## config.mk

```make
export PLATFORM = ihp-sg13g2
export DESIGN_NAME = pid_loop_sequencer_flat
export DESIGN_NICKNAME = d
export VERILOG_FILES = /design/src/rtl/pid_pkg.sv /design/src/rtl/pid_loop_sequencer_if.sv /design/src/rtl/clk_enable.sv /design/src/rtl/pid_loop_sequencer.sv /design/src/flat_wrapper.sv
export SDC_FILE = /design/constraint.sdc
export NUM_CORES = 1
export LEC_CHECK = 0
export ABC_CLOCK_PERIOD_IN_PS = 1800
export BUFFER_PORTS_ARGS = -buffer_cell sg13g2_buf_1
export CORE_ASPECT_RATIO = 0.75
export CORE_MARGIN = 25
export CORE_UTILIZATION = 55
export CTS_BUF_LIST = sg13g2_buf_16
export CTS_CLUSTER_DIAMETER = 50
export CTS_CLUSTER_SIZE = 6
export DETAILED_ROUTE_END_ITERATION = 7
export HOLD_SLACK_MARGIN = 0.15
export PLACE_DENSITY = 0.81
export SYNTH_ARGS = -nofsm -noshare
export SYNTH_HDL_FRONTEND = slang
export SYNTH_SLANG_ARGS = --single-unit
```

## constraint.sdc

```tcl
create_clock -name clk_in -period 1.8 [get_ports clk_in]
set_input_delay 0.36 -clock clk_in [delete_from_list [all_inputs] [get_ports clk_in]]
set_output_delay 0.36 -clock clk_in [all_outputs]
set_load 0.005 [all_outputs]
```

## src/rtl/pid_pkg.sv

```systemverilog
// Shared types and constants for the PID loop sequencer.
//   seq_state_e : 3-bit sequencer state encoding (also exported on state_out)
//   OVR_W       : width of the saturating overrun counter
//   sat_inc()   : saturating increment for the overrun counter
package pid_pkg;

  localparam int unsigned STATE_W = 3;
  localparam int unsigned OVR_W   = 8;
  localparam logic [OVR_W-1:0] OVR_MAX = '1;

  typedef enum logic [STATE_W-1:0] {
    ST_IDLE       = 3'd0,
    ST_SENSE_REQ  = 3'd1,
    ST_SENSE_WAIT = 3'd2,
    ST_PID_REQ    = 3'd3,
    ST_PID_WAIT   = 3'd4,
    ST_UPDATE     = 3'd5
  } seq_state_e;

  // Increment that sticks at the maximum value
  function automatic logic [OVR_W-1:0] sat_inc(input logic [OVR_W-1:0] v);
    return (v == OVR_MAX) ? v : v + OVR_W'(1);
  endfunction

endpackage

```

## src/rtl/pid_loop_sequencer_if.sv

```systemverilog
// Handshake/status bundle between the PID loop sequencer and its peers.
//   master : sequencer side (drives starts, update strobe and status)
//   slave  : peer side (drives enable/clear and the done pulses)
interface pid_loop_sequencer_if;
  import pid_pkg::*;

  logic               enable_in;
  logic               clear_in;
  logic               sensor_done;
  logic               pid_done;
  logic               sensor_start;
  logic               pid_start;
  logic               pwm_update;
  logic               busy;
  logic [OVR_W-1:0]   overrun_cnt;
  logic               timeout_flag;
  logic [STATE_W-1:0] state_out;

  modport master (
    input  enable_in, clear_in, sensor_done, pid_done,
    output sensor_start, pid_start, pwm_update, busy,
           overrun_cnt, timeout_flag, state_out
  );

  modport slave (
    output enable_in, clear_in, sensor_done, pid_done,
    input  sensor_start, pid_start, pwm_update, busy,
           overrun_cnt, timeout_flag, state_out
  );

endinterface

```

## src/rtl/clk_enable.sv

```systemverilog
// Free-running clock-enable generator: tick_o pulses for one cycle every
// DIVISOR+1 cycles; the first pulse appears DIVISOR+1 cycles after reset.
//   clk_in   : clock
//   reset_in : asynchronous active-high reset
//   tick_o   : registered one-cycle tick
module clk_enable #(
  parameter int unsigned DIVISOR = 1249999
) (
  input  logic clk_in,
  input  logic reset_in,
  output logic tick_o
);

  localparam int unsigned CNT_W = (DIVISOR > 0) ? $clog2(DIVISOR + 1) : 1;

  logic [CNT_W-1:0] cnt_q, cnt_d;
  logic             tick_q;
  logic             wrap_c;

  assign wrap_c = (cnt_q == CNT_W'(DIVISOR));
  assign cnt_d  = wrap_c ? '0 : cnt_q + CNT_W'(1);

  // Tick is registered from the wrap so it lands one cycle after the terminal count
  always_ff @(posedge clk_in or posedge reset_in) begin
    if (reset_in) begin
      cnt_q  <= '0;
      tick_q <= 1'b0;
    end else begin
      cnt_q  <= cnt_d;
      tick_q <= wrap_c;
    end
  end

  assign tick_o = tick_q;

endmodule

```

## src/rtl/pid_loop_sequencer.sv

```systemverilog
// Control-loop sequencer: on each enabled tick runs
// sense request -> wait sensor -> PID request -> wait PID -> PWM update.
// Ticks arriving mid-sequence are dropped and counted (saturating).
// Optional feature macro: SEQ_TIMEOUT_EN (bounded waits + sticky timeout_flag).
//   clk_in   : system clock
//   reset_in : asynchronous active-high reset
//   seq_if   : handshake/status bundle (master modport)
module pid_loop_sequencer
  import pid_pkg::*;
#(
  parameter int unsigned DIVISOR        = 1249999,
  parameter int unsigned TIMEOUT_CYCLES = 125000
) (
  input  logic                  clk_in,
  input  logic                  reset_in,
  pid_loop_sequencer_if.master  seq_if
);

  if (TIMEOUT_CYCLES < 1) begin : g_bad_timeout
    $error("TIMEOUT_CYCLES must be at least 1");
  end

  logic tick;

  clk_enable #(.DIVISOR(DIVISOR)) u_clk_enable (
    .clk_in   (clk_in),
    .reset_in (reset_in),
    .tick_o   (tick)
  );

  seq_state_e       state_q, state_d;
  logic [OVR_W-1:0] ovr_q, ovr_d;
  logic             sensor_start_q, pid_start_q, pwm_update_q, busy_q;
  logic             timeout_c;

`ifdef SEQ_TIMEOUT_EN
  localparam int unsigned WAIT_W = (TIMEOUT_CYCLES > 1) ? $clog2(TIMEOUT_CYCLES) : 1;

  logic [WAIT_W-1:0] wait_q;
  logic              in_wait_c;
  logic              flag_q;

  assign in_wait_c = (state_q == ST_SENSE_WAIT) || (state_q == ST_PID_WAIT);

  // A done pulse in the expiring cycle still wins over the timeout
  assign timeout_c = (wait_q == WAIT_W'(TIMEOUT_CYCLES - 1)) &&
                     (((state_q == ST_SENSE_WAIT) && !seq_if.sensor_done) ||
                      ((state_q == ST_PID_WAIT)   && !seq_if.pid_done));

  // Wait counter restarts on every state change; sticky flag set on expiry
  always_ff @(posedge clk_in or posedge reset_in) begin
    if (reset_in) begin
      wait_q <= '0;
      flag_q <= 1'b0;
    end else begin
      wait_q <= (in_wait_c && (state_d == state_q)) ? wait_q + WAIT_W'(1) : '0;
      if (timeout_c)            flag_q <= 1'b1;
      else if (seq_if.clear_in) flag_q <= 1'b0;
    end
  end

  assign seq_if.timeout_flag = flag_q;
`else
  assign timeout_c           = 1'b0;
  assign seq_if.timeout_flag = 1'b0;
`endif

  // Next-state decode
  always_comb begin
    state_d = state_q;
    unique case (state_q)
      ST_IDLE:       if (tick && seq_if.enable_in) state_d = ST_SENSE_REQ;
      ST_SENSE_REQ:  state_d = ST_SENSE_WAIT;
      ST_SENSE_WAIT: begin
        if (seq_if.sensor_done) state_d = ST_PID_REQ;
        else if (timeout_c)     state_d = ST_IDLE;
      end
      ST_PID_REQ:    state_d = ST_PID_WAIT;
      ST_PID_WAIT: begin
        if (seq_if.pid_done)    state_d = ST_UPDATE;
        else if (timeout_c)     state_d = ST_IDLE;
      end
      ST_UPDATE:     state_d = ST_IDLE;
      default:       state_d = ST_IDLE;
    endcase
  end

  // Clear first, then count a dropped tick, so clear+overrun yields 1
  always_comb begin
    ovr_d = seq_if.clear_in ? '0 : ovr_q;
    if (tick && (state_q != ST_IDLE)) ovr_d = sat_inc(ovr_d);
  end

  // State and Moore outputs registered together from the next state
  always_ff @(posedge clk_in or posedge reset_in) begin
    if (reset_in) begin
      state_q        <= ST_IDLE;
      ovr_q          <= '0;
      sensor_start_q <= 1'b0;
      pid_start_q    <= 1'b0;
      pwm_update_q   <= 1'b0;
      busy_q         <= 1'b0;
    end else begin
      state_q        <= state_d;
      ovr_q          <= ovr_d;
      sensor_start_q <= (state_d == ST_SENSE_REQ);
      pid_start_q    <= (state_d == ST_PID_REQ);
      pwm_update_q   <= (state_d == ST_UPDATE);
      busy_q         <= (state_d != ST_IDLE);
    end
  end

  assign seq_if.sensor_start = sensor_start_q;
  assign seq_if.pid_start    = pid_start_q;
  assign seq_if.pwm_update   = pwm_update_q;
  assign seq_if.busy         = busy_q;
  assign seq_if.overrun_cnt  = ovr_q;
  assign seq_if.state_out    = state_q;

endmodule

```

## src/flat_wrapper.sv

```systemverilog
// flat-port wrapper written by rule: the top's interface ports become plain ports
module pid_loop_sequencer_flat import pid_pkg::*;
#(
  parameter int unsigned DIVISOR        = 1249999,
  parameter int unsigned TIMEOUT_CYCLES = 125000
)
  (clk_in, reset_in, seq_if_enable_in, seq_if_clear_in, seq_if_sensor_done, seq_if_pid_done, seq_if_sensor_start, seq_if_pid_start, seq_if_pwm_update, seq_if_busy, seq_if_overrun_cnt, seq_if_timeout_flag, seq_if_state_out);
  pid_loop_sequencer_if seq_if_i ();
  input  logic clk_in;
  input  logic reset_in;
  input wire logic [$bits(seq_if_i.enable_in)-1:0] seq_if_enable_in;
  input wire logic [$bits(seq_if_i.clear_in)-1:0] seq_if_clear_in;
  input wire logic [$bits(seq_if_i.sensor_done)-1:0] seq_if_sensor_done;
  input wire logic [$bits(seq_if_i.pid_done)-1:0] seq_if_pid_done;
  output wire logic [$bits(seq_if_i.sensor_start)-1:0] seq_if_sensor_start;
  output wire logic [$bits(seq_if_i.pid_start)-1:0] seq_if_pid_start;
  output wire logic [$bits(seq_if_i.pwm_update)-1:0] seq_if_pwm_update;
  output wire logic [$bits(seq_if_i.busy)-1:0] seq_if_busy;
  output wire logic [$bits(seq_if_i.overrun_cnt)-1:0] seq_if_overrun_cnt;
  output wire logic [$bits(seq_if_i.timeout_flag)-1:0] seq_if_timeout_flag;
  output wire logic [$bits(seq_if_i.state_out)-1:0] seq_if_state_out;
  assign seq_if_i.enable_in = seq_if_enable_in;
  assign seq_if_i.clear_in = seq_if_clear_in;
  assign seq_if_i.sensor_done = seq_if_sensor_done;
  assign seq_if_i.pid_done = seq_if_pid_done;
  assign seq_if_sensor_start = seq_if_i.sensor_start;
  assign seq_if_pid_start = seq_if_i.pid_start;
  assign seq_if_pwm_update = seq_if_i.pwm_update;
  assign seq_if_busy = seq_if_i.busy;
  assign seq_if_overrun_cnt = seq_if_i.overrun_cnt;
  assign seq_if_timeout_flag = seq_if_i.timeout_flag;
  assign seq_if_state_out = seq_if_i.state_out;
  pid_loop_sequencer #(.DIVISOR(DIVISOR), .TIMEOUT_CYCLES(TIMEOUT_CYCLES)) u_core (.clk_in(clk_in), .reset_in(reset_in), .seq_if(seq_if_i));
endmodule
```

==> flow_metrics.env <==
export IMPL_buffer_ports_inserted=20
export IMPL_timing_slew_headroom_pct=83.6
export IMPL_initial_utilization_pct=59.9
export IMPL_metal4RoutedLength_um=168
export IMPL_num_nets_final=207
export IMPL_clock_power_share_pct=47.0
export IMPL_yosys_area_share_xor_xnor_pct=9.68
export IMPL_layout_core_utilization_pct=71.0
export IMPL_timing_critical_path_required_ns=1.84
export IMPL_synth_compound_area_share_pct=3.40
export IMPL_total_detailed_routing_wirelength_um=4920
export IMPL_cts_root_buffer="sg13g2_buf_16"
export IMPL_grt_pass1_wl_um=8270
export IMPL_seqPwrFrac_pct=52.2
export IMPL_muxShareOfSynthArea_pct=1.15
export IMPL_most_frequent_standard_cell_in_the_layout_excluding_fill_and_tap_cells="sg13g2_dfrbpq_1"
export IMPL_initial_antenna_violation_count=0
export IMPL_dr_pass1_iters=4
export IMPL_post_route_cells_drive_above_1_share_pct=5.45
export IMPL_rows=16
export IMPL_area_growth_pct=18.4
export IMPL_worst_skew_pair_late_latency_ns=0.16
export IMPL_path_depth_of_the_worst_reg2reg_path=4
export IMPL_grt_start_max_net_pins=9
export IMPL_syn_avg_cell_area_um2=18.7
export IMPL_cts_hold_buf=0
export IMPL_post_cts_resize_count=0
export IMPL_drt_iter0_markers=73
export IMPL_max_slew_worst_pin_slew_ns=0.412
export IMPL_design_portCount=22
export IMPL_seq_area_frac_synth_pct=57.5
export IMPL_ir_drop_mv=4.48
export IMPL_post_cts_setup_buffer_count=0
export IMPL_final_fill_count=226
export IMPL_setup_worst_path_start_class="flop"
export IMPL_p_leak_uw=0.121
export IMPL_setup_violations_final=0
export IMPL_critical_path_endpoint_type="flop"
export IMPL_cts_made_buffers=9
export IMPL_mostFrequentLayoutCells="sg13g2_dfrbpq_1 (37), sg13g2_buf_1 (25), sg13g2_xnor2_1 (17)"
export IMPL_power_density_mw_per_mm2=569
export IMPL_inserted_diodes=0
export IMPL_fin_tns_setup_ns=0
export IMPL_cts_tree="built"
export IMPL_timing_fmax_mhz=748
export IMPL_worstPathMaxFanout=8
export IMPL_routedWlPerCell_um=24.4
export IMPL_tap_cells=0
export IMPL_netlist_instances=168
export IMPL_netlist_cell_type_count=28
export IMPL_syn_cell_area_mm2=0.00315
export IMPL_swShare_pct=13.2
export IMPL_drt_via_density=6.48
export IMPL_worst_hold_path_type="reg -> reg"
export IMPL_place_ws_ns=0.465
export IMPL_floorplan_die_width_um=137
export IMPL_number_of_max_fanout_violations_in_the_final_report=0
export IMPL_critical_path_arrival_ns=1.38
export IMPL_via_count_of_the_first_global_routing_pass=1340
export IMPL_dominantRegCellSynth="sg13g2_dfrbpq_1"
export IMPL_post_synthesis_simple_gate_area_fraction_pct=25.6
export IMPL_grt_setup_unrepaired="false"
export IMPL_gp_routability_congestion=0.519
export IMPL_path_class="reg -> reg"
export IMPL_die_area_mm2=0.0159
export IMPL_synth_seq_cells=37
export IMPL_htree_num_levels=3
export IMPL_clkTransAtPathRegs_ns=0.02
export IMPL_timing_final_max_slew_violations=0
export IMPL_hold_viol=0
export IMPL_p_switching_uw=280
export IMPL_number_of_nets_in_the_synthesized_netlist=174
export IMPL_intPower_uw=1840
export IMPL_post_route_drc_count=0
export IMPL_wl_on_metal2_um=2530
export IMPL_final_period_utilization_pct=74.3
export IMPL_worst_clock_skew_ns=0.00226
export IMPL_metal3WireLength_um=2220
export IMPL_core_region_area_mm2=0.00525
export IMPL_synth_comb_area_leader="simple AND/OR/NAND/NOR gates"
export IMPL_cap_viol_max_count=0
export IMPL_ant_nets=0
export IMPL_hpwlAfterDp_um=3820
export IMPL_hold_path_depth=1
export IMPL_clock_sinks=37
export IMPL_ys_warn_count=1
export IMPL_gr_usage_all_layers_pct=4.61
export IMPL_run_status="completed"
export IMPL_chipHeight_um=116
export IMPL_maximum_clock_insertion_buffer_count=2
export IMPL_via_count=1309
export IMPL_grt_ovfl_total=0
export IMPL_combinationalPowerShare_pct=0.9
export IMPL_final_worst_slack_ns=0.462
export IMPL_timing_final_crit_period_ns=1.34
==> flip-flops by register name, indices dropped and copies added, names as in the netlist <==
| signal | cells |
|---|---|
| u_core.seq_if.busy | 1 |
| u_core.seq_if.overrun_cnt | 8 |
| u_core.seq_if.pid_start | 1 |
| u_core.seq_if.pwm_update | 1 |
| u_core.seq_if.sensor_start | 1 |
| u_core.seq_if.state_out | 3 |
| u_core.u_clk_enable.cnt_q | 21 |
| u_core.u_clk_enable.tick_o | 1 |
==> Yosys cell counts (4+ instances only) <==
cell,count,area [µm²]
sg13g2_nor3_1,8,72.6
sg13g2_nor2_1,13,94.3
sg13g2_nand2b_1,6,54.4
sg13g2_nand2_1,15,109
sg13g2_nand4_1,7,76.2
sg13g2_and3_1,4,50.8
sg13g2_and4_1,4,58.1
sg13g2_dfrbpq_1,37,1810
sg13g2_xor2_1,4,58.1
sg13g2_a21oi_1,8,72.6
sg13g2_nor4_1,7,76.2
sg13g2_nand3_1,10,90.7
sg13g2_xnor2_1,17,247
sg13g2_inv_1,7,38.1
==> logic make-up (layout without fill, tap and decap cells) <==
group	after synthesis	in the layout
other	1	1
AOI/OAI and AO/OA	11	11
buffers and inverters	11	45
DFF	37	37
xor gates and xnor gates	21	21
muxes	2	2
and+or+nand+nor	85	85
==> area by class of cell <==
class	count	area, µm²	share of cell area (%)
inverter	7	38.1	1.02
tie	1	7.26	0.195
multi-input combinational	119	1260	33.7
sequential	37	1810	48.6
clock inverter	3	16.3	0.438
timing repair buffer	26	191	5.11
clock buffer	9	408	10.9
==> critical path, cell delays in order (launching register included) <==
cell and delay, ns:
sg13g2_dfrbpq_1 0.23, sg13g2_nand4_1 0.36, sg13g2_nor4_1 0.37, sg13g2_nand3_1 0.16, sg13g2_xnor2_1 0.11
==> through the flow <==
step	power [µW]	instance area [µm²]	hold slack, ns	std cells
after floorplan	1120	3150	0.269	168
after global placement	1130	3300	0.291	190
after detailed placement	1130	3300	0.291	190
after CTS	2130	3730	0.300	202
after global routing	2170	3730	0.322	202
final	2120	3730	0.299	202
==> final timing paths <==
| path | from | endpoint | slack (ns) |
|---|---|---|---|
| worst max register to register | u_core.u_clk_enable.cnt_q[0]$_DFF_PP0_ | u_core.u_clk_enable.cnt_q[19]$_DFF_PP0_ | 0.46 |
| max in group asynchronous | reset_in | u_core.seq_if.pid_start$_DFF_PP0_ | 0.88 |
| worst max-delay path | u_core.u_clk_enable.cnt_q[0]$_DFF_PP0_ | u_core.u_clk_enable.cnt_q[19]$_DFF_PP0_ | 0.46 |
| worst min register to register | u_core.u_clk_enable.cnt_q[3]$_DFF_PP0_ | u_core.u_clk_enable.cnt_q[3]$_DFF_PP0_ | 0.30 |
| min in group asynchronous | reset_in | u_core.u_clk_enable.cnt_q[0]$_DFF_PP0_ | 0.48 |
| worst min-delay path | u_core.u_clk_enable.cnt_q[3]$_DFF_PP0_ | u_core.u_clk_enable.cnt_q[3]$_DFF_PP0_ | 0.30 |
==> per-layer routing <==
metal / up-vias / part of all wire [%] / global-route usage (%)
Metal3: 28 / 45 / 7.58
Metal5: - / 0.10 / 0
Metal2: 603 / 51 / 11.0
Metal1: 676 / - / -
Metal4: 2 / 3.4 / 0.250
==> power groups by stage <==
stage | Clock [µW] | Combinational (µW) | Sequential, µW
floorplan | 0 | 10.6 | 1110
global placement | 0 | 17.2 | 1110
detailed placement | 0 | 18.1 | 1110
CTS | 1010 | 18.5 | 1110
global route | 1050 | 20.8 | 1110
finish | 996 | 18.1 | 1110
Power figures use the tool's default switching activity.
